**src/rtl/aud_pkg.sv**
```systemverilog
// Shared types and constants for the I2S slot scheduler: FSM encoding,
// audio field position inside the AES-style subframe, and slot IDs.
package aud_pkg;

  typedef enum logic [1:0] {
    S_IDLE,
    S_FILL,
    S_RUN,
    S_STOP
  } sched_st_t;

  localparam int AUD_LSB = 4;
  localparam int AUD_MSB = 27;
  localparam int AUD_W   = AUD_MSB - AUD_LSB + 1;

  localparam logic SLOT_L = 1'b0;
  localparam logic SLOT_R = 1'b1;

endpackage

```
**src/rtl/aud_sample_fifo.sv**
```systemverilog
// Single-clock sample FIFO: registered write, combinational head read,
// wrap-bit pointers, synchronous flush.
module aud_sample_fifo
  import aud_pkg::*;
#(
  parameter int DEPTH = 8
) (
  input  logic                      clk,
  input  logic                      rst_n,
  input  logic                      flush,
  input  logic                      push,
  input  logic [AUD_W-1:0]          wdata,
  input  logic                      pop,
  output logic [AUD_W-1:0]          head,
  output logic                      full,
  output logic                      empty,
  output logic [$clog2(DEPTH):0]    level
);

  localparam int AW = $clog2(DEPTH);
  localparam logic [AW:0] PTR_ONE = (AW + 1)'(1);

  logic [AUD_W-1:0] mem [DEPTH];
  logic [AW:0]      wr_ptr;
  logic [AW:0]      rd_ptr;

  // NOTE: sequential state is updated with non-blocking assignments so every
  // register samples the pre-edge values regardless of statement order.
  always_ff @(posedge clk) begin
    if (!rst_n || flush) begin
      wr_ptr <= '0;
      rd_ptr <= '0;
    end else begin
      if (push) wr_ptr <= wr_ptr + PTR_ONE;
      if (pop)  rd_ptr <= rd_ptr + PTR_ONE;
    end
  end

  // NOTE: the storage array has no reset; the pointers alone decide which
  // entries are valid, so resetting the array would only cost a reset tree.
  always_ff @(posedge clk) begin
    if (push) mem[wr_ptr[AW-1:0]] <= wdata;
  end

  assign head  = mem[rd_ptr[AW-1:0]];
  assign empty = (wr_ptr == rd_ptr);
  assign full  = (wr_ptr[AW-1:0] == rd_ptr[AW-1:0]) && (wr_ptr[AW] != rd_ptr[AW]);
  assign level = wr_ptr - rd_ptr;

endmodule

```
**src/rtl/i2s_slot_scheduler.sv**
```systemverilog
// Routes tagged audio words into per-channel FIFOs and presents them to the
// I2S serializer in strict L/R order, substituting silence on underflow.
module i2s_slot_scheduler
  import aud_pkg::*;
#(
  parameter int NUM_CH = 2,
  parameter int DEPTH  = 8
) (
  input  logic        s_axis_aud_aclk,
  input  logic        s_axis_aud_aresetn,
  input  logic        ctrl_en,
  input  logic        cnt_clr,
  input  logic [31:0] s_axis_aud_tdata,
  input  logic [2:0]  s_axis_aud_tid,
  input  logic        s_axis_aud_tvalid,
  output logic        s_axis_aud_tready,
  output logic [23:0] m_aud_tdata,
  output logic        m_aud_tch,
  output logic        m_aud_tvalid,
  input  logic        m_aud_tready,
  output logic        running,
  output logic        underflow,
  output logic        drop,
  output logic [15:0] underflow_cnt
);

  localparam int LW = $clog2(DEPTH) + 1;
  localparam logic [LW-1:0] HALF    = LW'(DEPTH / 2);
  localparam logic [LW-1:0] HALF_M1 = LW'(DEPTH / 2 - 1);

  sched_st_t          state, state_d;
  logic               tch;
  logic [NUM_CH-1:0]  push, pop, full, empty;
  logic [AUD_W-1:0]   head  [NUM_CH];
  logic [LW-1:0]      level [NUM_CH];
  logic               tid_ok, in_sel, out_active, hs, accept, flush, fill_ok;

  for (genvar c = 0; c < NUM_CH; c++) begin : g_ch
    aud_sample_fifo #(.DEPTH(DEPTH)) u_fifo (
      .clk   (s_axis_aud_aclk),
      .rst_n (s_axis_aud_aresetn),
      .flush (flush),
      .push  (push[c]),
      .wdata (s_axis_aud_tdata[AUD_MSB:AUD_LSB]),
      .pop   (pop[c]),
      .head  (head[c]),
      .full  (full[c]),
      .empty (empty[c]),
      .level (level[c])
    );
  end

  // NOTE: every always_comb output gets a default first, so no path through
  // the block can leave a signal unassigned and infer a latch.
  always_comb begin
    tid_ok     = s_axis_aud_tid < 3'(NUM_CH);
    in_sel     = s_axis_aud_tid[0];
    out_active = (state == S_RUN) || (state == S_STOP);
    hs         = out_active && m_aud_tready;
    pop        = '0;
    pop[tch]   = hs && !empty[tch];

    // A pop on the addressed channel frees a slot in the same cycle.
    s_axis_aud_tready = (state != S_IDLE) &&
                        (!tid_ok || !full[in_sel] || pop[in_sel]);
    accept       = s_axis_aud_tvalid && s_axis_aud_tready;
    push         = '0;
    push[in_sel] = accept && tid_ok;

    fill_ok = 1'b1;
    for (int c = 0; c < NUM_CH; c++) begin
      fill_ok &= (level[c] >= HALF) || (push[c] && level[c] == HALF_M1);
    end

    state_d = state;
    unique case (state)
      S_IDLE: if (ctrl_en) state_d = S_FILL;
      S_FILL: begin
        if (!ctrl_en)     state_d = S_IDLE;
        else if (fill_ok) state_d = S_RUN;
      end
      S_RUN:  if (!ctrl_en) state_d = S_STOP;
      S_STOP: if (hs && tch == SLOT_R) state_d = S_IDLE;
      default: state_d = S_IDLE;
    endcase

    flush = (state_d == S_IDLE);
  end

  always_ff @(posedge s_axis_aud_aclk) begin
    if (!s_axis_aud_aresetn) state <= S_IDLE;
    else                     state <= state_d;
  end

  always_ff @(posedge s_axis_aud_aclk) begin
    if (!s_axis_aud_aresetn) begin
      tch           <= SLOT_L;
      underflow     <= 1'b0;
      drop          <= 1'b0;
      underflow_cnt <= '0;
    end else begin
      // Outside RUN/STOP the slot is parked on L, so each run opens on L.
      if (state_d != S_RUN && state_d != S_STOP) tch <= SLOT_L;
      else if (hs)                               tch <= ~tch;
      underflow <= hs && empty[tch];
      drop      <= accept && !tid_ok;
      if (cnt_clr)                                     underflow_cnt <= '0;
      else if (hs && empty[tch] && underflow_cnt != '1) underflow_cnt <= underflow_cnt + 16'd1;
    end
  end

  assign m_aud_tvalid = out_active;
  assign m_aud_tch    = tch;
  assign m_aud_tdata  = (out_active && !empty[tch]) ? head[tch] : '0;
  assign running      = (state == S_RUN);

endmodule

```
**config.mk**
```make
export PLATFORM = asap7
export DESIGN_NAME = i2s_slot_scheduler
export DESIGN_NICKNAME = d
export VERILOG_FILES = /design/src/rtl/aud_pkg.sv /design/src/rtl/aud_sample_fifo.sv /design/src/rtl/i2s_slot_scheduler.sv
export SDC_FILE = /design/constraint.sdc
export NUM_CORES = 1
export LEC_CHECK = 0
export ABC_CLOCK_PERIOD_IN_PS = 926
export BUFFER_PORTS_ARGS = -buffer_cell BUFx3_ASAP7_75t_R
export CORE_MARGIN = 1.5
export CORE_UTILIZATION = 40
export CORNER = TC
export CTS_CLUSTER_SIZE = 30
export DETAILED_ROUTE_END_ITERATION = 12
export PLACE_DENSITY_LB_ADDON = 0.3
export SLEW_MARGIN = 30
export SYNTH_ARGS = -nofsm -noshare
export SYNTH_HDL_FRONTEND = slang
export SYNTH_SLANG_ARGS = --single-unit
```
**constraint.sdc**
```tcl
# times in ps, capacitances in fF
create_clock -name s_axis_aud_aclk -period 926 [get_ports s_axis_aud_aclk]
set_clock_uncertainty 5 [all_clocks]
set_input_delay 46.3 -clock s_axis_aud_aclk [delete_from_list [all_inputs] [get_ports s_axis_aud_aclk]]
set_output_delay 46.3 -clock s_axis_aud_aclk [all_outputs]
set_load 5 [all_outputs]
```
==> reports/metrics.yaml, run 1 <==
clock_network:
  h-tree-depth: 1
  numCtsBuffers: 23
  cts_sinks: 427
  cts_buffer_depth: 3
  clk_latency_ps: 95
  clk_pin_slew_worst_paths_ps: 18
  cts_setup_buffers: 0
  clock-root-buffer: "BUFx8"
  cts_resized: 0
  cts_tree: "built"
  hold_buffers: 65
pwr:
  power.density_nw_per_um2: 4040
  switching_share_pct: 24.2
  seq_power_share_pct: 51.0
  switchingPower_uw: 309
  p_int_uw: 968
  peakVddDrop_mv: 1.46
  pwr-share-clk_pct: 32.7
  p_leak_uw: 0.323
  p_comb_share_pct: 16.3
  power_uw: 1280
layout:
  nets: 2413
  final_cells: 2636
  num_antenna_cells: 0
  fillers: 3541
  multi_input_area_um2: 147
  syn2layout_area_growth_pct: 6.02
  seq_area_um2: 125
  drive_gt1_share_pct: 31.4
logic_synthesis:
  synthTopCellsByCount: "491 x NAND2x1, 427 x DFFHQNx1, 267 x OA21x2"
  netlist_instances: 2356
  ys.flop_type: "DFFHQNx1"
  avgSynthCellArea_um2: 0.126
  seq_area_frac_synth_pct: 41.8
  yosys.cell_count.top_type: "NAND2x1"
  synth_nets: 2399
  synth_top_area_share_pct: 41.8
  ys_warn_count: 1
  ys_types: 31
  async_reset_ff_share_pct: 0
  synth.area.top_cells: "DFFHQNx1 42%, NAND2x1 14%, OA21x2 9.2%, OA211x2 7.6%, INVx1 3.4%"
  synth_top_area_cell: "DFFHQNx1"
  ys_seq_elements: 427
  netlist_area_um2: 298
timing:
  fmax_mhz: 1530
  finalCritPeriodShare_pct: 70.7
  fin_tns_setup_ps: 0
  tightest_slew_ps: 213
  final-setup-viol-count: 0
  slew_viol_final: 0
  fin_crit_ps: 654
  slew_headroom_pct: 33.3
  rsz0062_at_grt: "no"
  whs_ps: 4.94
  hold_viol: 0
die:
  fp-row-count: 100
  num_io_pins: 87
  core_area_um2: 736
  die_y_um: 30.3
  start_util_pct: 40.4
  dieArea_um2: 917
  dieWidth_um: 30.3
grt:
  gr-usage-all-layers_pct: 8.01
  grt_max_degree: 150
  grt_overflow: 0
  grt_pass1_vias: 17777
  grt_first_pass_wirelength_um: 9660
drt:
  drtAntennaViolNets: 0
  wl_m2_um: 2500
  wl_m3_um: 3260
  dr.pass1.iters: 4
  routed_wl_um: 6370
  drt_iter0_drc: 449
  m4_wirelength_um: 471
  vias: 19991
  vias_per_cell: 7.58
  routedWlPerCell_um: 2.42
  drc: 0
worst_setup_path:
  rr_worst_depth: 10
  worstSetupPathType: "flop to output port"
  worstPathArrival_ps: 603
  cp-start-kind: "flop"
  required_ps: 875
  end_kind: "output port"
  critical_path.max_fanout: 76
run:
  maxCapViolCount: 0
hold_path:
  hold_path_class: "input pin to flop"
  holdPathStages: 3
placement:
  place_inst: 2522
  gp_congestion: 0.537
  hpwl_um: 3690
  port_buffers: 78
run_status:
  status: "complete, no violations"
## cells by family (layout without fill, tap and decap cells)
| kind of cell | after synthesis | count (layout) | share of synthesized area [%] |
|---|---|---|---|
| DFF | 427 | 427 | 41.8 |
| xor gates and xnor gates | 31 | 31 | 1.67 |
| and+or+nand+nor | 842 | 842 | 25.0 |
| adders and majority gates | 2 | 2 | 0.137 |
| AOI/OAI and AO/OA | 628 | 628 | 22.4 |
| buffers and inverters | 426 | 455 | 8.91 |
## power groups by stage
| stage | registers [uW] | clock network [uW] | logic, uW |
|---|---|---|---|
| after CTS | 652 | 422 | 208 |
| after global placement | 669 | 0 | 199 |
| after floorplan | 666 | 0 | 181 |
| after global routing | 652 | 436 | 218 |
| final | 651 | 418 | 208 |
| after detailed placement | 670 | 0 | 202 |
## critical path, cell delays in order, from the launching register on
cell	delay, ps
DFFHQNx3	127
BUFx10	70
BUFx24	58
OA211x2	66
OR3x1	31
AND3x1	17
OA21x2	25
BUFx3	24
## layer usage
layer | track usage (%) | part of all wire (%) | vias up
M7 | 0 | 0 | -
M6 | 0 | 0 | 0
M1 | - | - | 7787
M3 | 17.3 | 51 | 877
M5 | 1.37 | 2.1 | 0
M2 | 18.8 | 39 | 11201
M4 | 1.19 | 7.4 | 126
## area by class of cell
cell class | instances | area share (%)
Multi-Input combinational cell | 1503 | 46.5
Inverter | 231 | 3.21
Tap cell | 251 | 2.32
Clock buffer | 37 | 3.18
Sequential cell | 427 | 39.5
Timing Repair Buffer | 184 | 5.29
Clock inverter | 3 | 0.0693
## state kept, by name (all words and copies together) (netlist names), named ones only
register and cells:
drop 1, g_ch.u_fifo.mem 384, g_ch.u_fifo.rd_ptr 8, g_ch.u_fifo.wr_ptr 8, m_aud_tch 1, state 2, underflow 1, underflow_cnt 16
## path summary, 6_finish.rpt
path / slack (ps) / end / start
setup reg to reg: 325 / g_ch[0].u_fifo.mem[6][17] / m_aud_tch
setup / recovery: 272 / m_aud_tdata[15] / flop
hold reg to reg: 48 / g_ch[0].u_fifo.mem[0][8] / g_ch[0].u_fifo.mem[0][8]
hold / removal: 5 / g_ch[1].u_fifo.mem[1][14] / s_axis_aud_tdata[18]
## placed cells by master (no fill, tap or decap)
cell / instances
INVx3: 4
DFFHQNx3: 2
NOR2x1: 100
AO221x2: 1
DFFHQNx1: 425
AND4x1: 6
XOR2x2: 14
XNOR2x2: 17
BUFx10: 4
FAx1: 2
BUFx3: 106
INVx2: 1
OR4x1: 7
OAI21x1: 58
AO221x1: 1
AND5x1: 6
OA31x2: 1
BUFx6f: 7
AND2x2: 19
BUFx2: 69
NAND3x1: 1
AO21x1: 101
OR2x2: 7
OA211x2: 195
AOI21x1: 2
INVx1: 229
BUFx8: 3
NAND2x1: 491
AND3x1: 77
OR5x1: 14
NOR3x1: 1
OR3x1: 113
AO31x2: 1
BUFx4f: 5
OA21x2: 267
BUFx24: 7
OAI22x1: 1
BUFx16f: 20
## through the flow
stage | cell area (um2) | setup WS, ps | utilization [%]
floorplan | 298 | 569 | -
global placement | 298 | 348 | 40.5
detailed placement | 299 | 343 | 40.6
CTS | 314 | 311 | 42.6
global route | 316 | 276 | 42.9
finish | 316 | 272 | 42.9
Power figures use the tool's default switching activity.
==> inputs of run 2 (changes only) <==
--- a/config.mk
+++ b/config.mk
@@ -5,7 +5,7 @@
 export SDC_FILE = /design/constraint.sdc
 export NUM_CORES = 1
 export LEC_CHECK = 0
-export ABC_CLOCK_PERIOD_IN_PS = 926
+export ABC_CLOCK_PERIOD_IN_PS = 580
 export BUFFER_PORTS_ARGS = -buffer_cell BUFx3_ASAP7_75t_R
 export CORE_MARGIN = 1.5
 export CORE_UTILIZATION = 40
==> constraint.sdc (replaced) <==
# times in ps, capacitances in fF
create_clock -name s_axis_aud_aclk -period 580 [get_ports s_axis_aud_aclk]
set_clock_uncertainty 5 [all_clocks]
set_input_delay 29 -clock s_axis_aud_aclk [delete_from_list [all_inputs] [get_ports s_axis_aud_aclk]]
set_output_delay 29 -clock s_axis_aud_aclk [all_outputs]
set_load 5 [all_outputs]
==> run 2 against run 1 <==
Utilization fell by 0.055 points. Critical path depth fell by 1. Via count fell by 1.4%. Clock-buffer cell count rose by 2. Non-clock buffer count rose by 12. Sequential share of layout area rose by 0.051 points. Final cell count rose by 0.49%. First-iteration DRC count rose by 8.0%. Setup slack got worse by 200 ps. Global-route usage fell by 0.23 points.
==> reports/metrics.yaml, run 2 (same netlist as run 1, synthesis figures left out) <==
grt:
  gr-usage-all-layers_pct: 7.78  # -0.23 points
  grt_pass1_vias: 17951  # +0.98%
  grt_first_pass_wirelength_um: 9460  # -2.0%
  grt_overflow: 0  # unchanged
  grt_max_degree: 72  # -52%
die:
  die_y_um: 30.3  # unchanged
  start_util_pct: 40.4  # unchanged
  dieWidth_um: 30.3  # unchanged
  num_io_pins: 87  # unchanged
  fp-row-count: 100  # unchanged
  core_area_um2: 736  # unchanged
  dieArea_um2: 917  # unchanged
layout:
  most-common-layout-cells: "491 x NAND2x1, 425 x DFFHQNx1, 267 x OA21x2, 229 x INVx1, 195 x OA211x2"
  syn2layout_area_growth_pct: 5.89
  num_antenna_cells: 0  # unchanged
  final_common_cell: "NAND2x1"
  drive_gt1_share_pct: 31.8  # +0.37 points
  largest_reg_flops: 384  # unchanged
  nets: 2425  # +0.50%
worst_setup_path:
  slowest_delay_ps: 103  # -24 ps
  required_ps: 546  # -329 ps
  rr_worst_depth: 8  # -2
  worstPathArrival_ps: 475  # -129 ps
  cpMaxStageDelayCell: "DFFHQNx3"
  r2r_slack_ps: 115  # -210 ps
  r2r-start: "g_ch[0].u_fifo.wr_ptr[0]"
  path_cells: "BUFx6f -> OA211x2 -> OR3x1 -> AND3x1 -> OA21x2 -> BUFx3"
  r2r_end: "g_ch[0].u_fifo.mem[4][22]"
  critical_path.max_fanout: 71  # -6.6%
  worstSetupPathType: "flop to output port"
  cp-start-kind: "flop"
  worst_path_dominant_cell_family: "flip-flops"
  end_kind: "output port"
  path_buf_inv: 2  # -1
drt:
  dr.pass1.iters: 4  # unchanged
  drc: 0  # unchanged
  drt_iter0_drc: 485  # +8.0%
  vias: 19715  # -1.4%
  vias_per_cell: 7.44  # -1.9%
  routedWlPerCell_um: 2.30  # -4.6%
  m4_wirelength_um: 435  # -7.6%
  wl_m3_um: 3130  # -4.0%
  routed_wl_um: 6100  # -4.2%
  wl_m2_um: 2410  # -3.4%
  drtAntennaViolNets: 0  # unchanged
pwr:
  p_int_uw: 1500  # +55%
  peakVddDrop_mv: 3.26  # +120%
  switching_share_pct: 24.5  # +0.30 points
  power.density_nw_per_um2: 6310  # +56%
  seq_power_share_pct: 52.2  # +1.2 points
  switchingPower_uw: 487  # +58%
  pwr-share-clk_pct: 31.1  # -1.6 points
  p_leak_uw: 0.321  # -0.49%
  p_comb_share_pct: 16.7  # +0.4 points
clock_network:
  cts_resized: 0  # unchanged
  cts_setup_buffers: 0  # unchanged
  clock-root-buffer: "BUFx8"
  cts_tree: "built"
  h-tree-depth: 1  # unchanged
  hold_buffers: 70  # +7.7%
  clk_latency_ps: 97  # +2 ps
  numCtsBuffers: 23  # unchanged
  cts_buffer_depth: 3  # unchanged
  cts_sinks: 427  # unchanged
  clk_pin_slew_worst_paths_ps: 20  # +2 ps
placement:
  hpwl_um: 3820  # +3.4%
  gp_congestion: 0.546  # +1.6%
  port_buffers: 78  # unchanged
  pre_cts_slack_ps: 134  # -209 ps
hold_path:
  hold_path_class: "input pin to flop"
  holdCritStartpoint: "s_axis_aud_tdata[15]"
  holdPathStages: 4  # +1
  holdPathEnd: "g_ch[1].u_fifo.mem[5][11]"
timing:
  fin_tns_setup_ps: 0  # unchanged
  finalCritPeriodShare_pct: 87.7
  slew_headroom_pct: 38.6  # +5.2 points
  fmax_mhz: 1970
  fin_ws_ps: 71.5  # -200 ps
  fin_crit_ps: 509
  slew_viol_final: 0  # unchanged
  rsz0062_at_grt: "no"
  hold_viol: 0  # unchanged
  final-setup-viol-count: 0  # unchanged
  tightest_slew_ps: 197  # -16.7 ps
run_status:
  status: "complete, no violations"
run:
  maxCapViolCount: 0  # unchanged
## run 2: cell types whose count changed in the layout (fill, tap and decap cells not counted), sizes merged
cell	previous run	this run
INV	234	233
BUF	221	235
## run 2: worst register-to-register path, delay by kind of cell (launching register included)
family | cells | stage delay [ps]
xor gates and xnor gates | 1 | 54
and+or+nand+nor | 3 | 149
DFF | 1 | 88
AOI/OAI and AO/OA | 2 | 79
buffers and inverters | 2 | 80
## run 2: power groups by stage
stage / clock, uW / combinational [uW] / sequential [uW]
final: 619 / 332 / 1040
after global routing: 649 / 349 / 1040
after CTS: 627 / 333 / 1040
after detailed placement: 0 / 323 / 1070
after global placement: 0 / 319 / 1070
after floorplan: 0 / 288 / 1060
## run 2: per-stage QoR
step                      hold slack, ps  total power (uW)  utilization, %  instance area (um2)  std cells
after floorplan                     26.8              1350               -                  298       2356
after global placement              48.1              1390            40.7                  300       2531
after detailed placement            47.9              1390            40.8                  301       2536
after CTS                           4.55              2000            42.8                  315       2647
after global routing                5.82              2040            42.8                  315       2649
final                               5.68              1990            42.8                  315       2649
## run 2: final cells by class
type	instances	area (um2)
inverter	231	10.1
timing repair buffer	196	17.2
fill	3608	421
multi-input combinational	1503	147
sequential	427	125
clock inverter	2	0.219
clock buffer	39	9.08
tap	251	7.32
## run 2: how the worst max path moves through the flow
stage,start,end,slack [ps],cells after the start
final,flop,m_aud_tdata[18],71,6
after global routing,flop,m_aud_tdata[22],66,6
after CTS,flop,m_aud_tdata[11],82,7
after detailed placement,g_ch[0].u_fifo.wr_ptr[0],g_ch[0].u_fifo.mem[4][22],134,7
after global placement,g_ch[0].u_fifo.wr_ptr[0],g_ch[0].u_fifo.mem[4][13],139,7
after floorplan,g_ch[0].u_fifo.rd_ptr[1],g_ch[1].u_fifo.wr_ptr[3],223,8
## run 2: per-layer routing
layer | up-vias | GRT usage (%) | part of all wire (%)
M7 | - | 0 | 0
M6 | 0 | 0 | 0
M5 | 0 | 1.26 | 2.0
M4 | 115 | 1.21 | 7.1
M3 | 807 | 17.1 | 51
M2 | 10981 | 17.9 | 40
M1 | 7812 | - | -
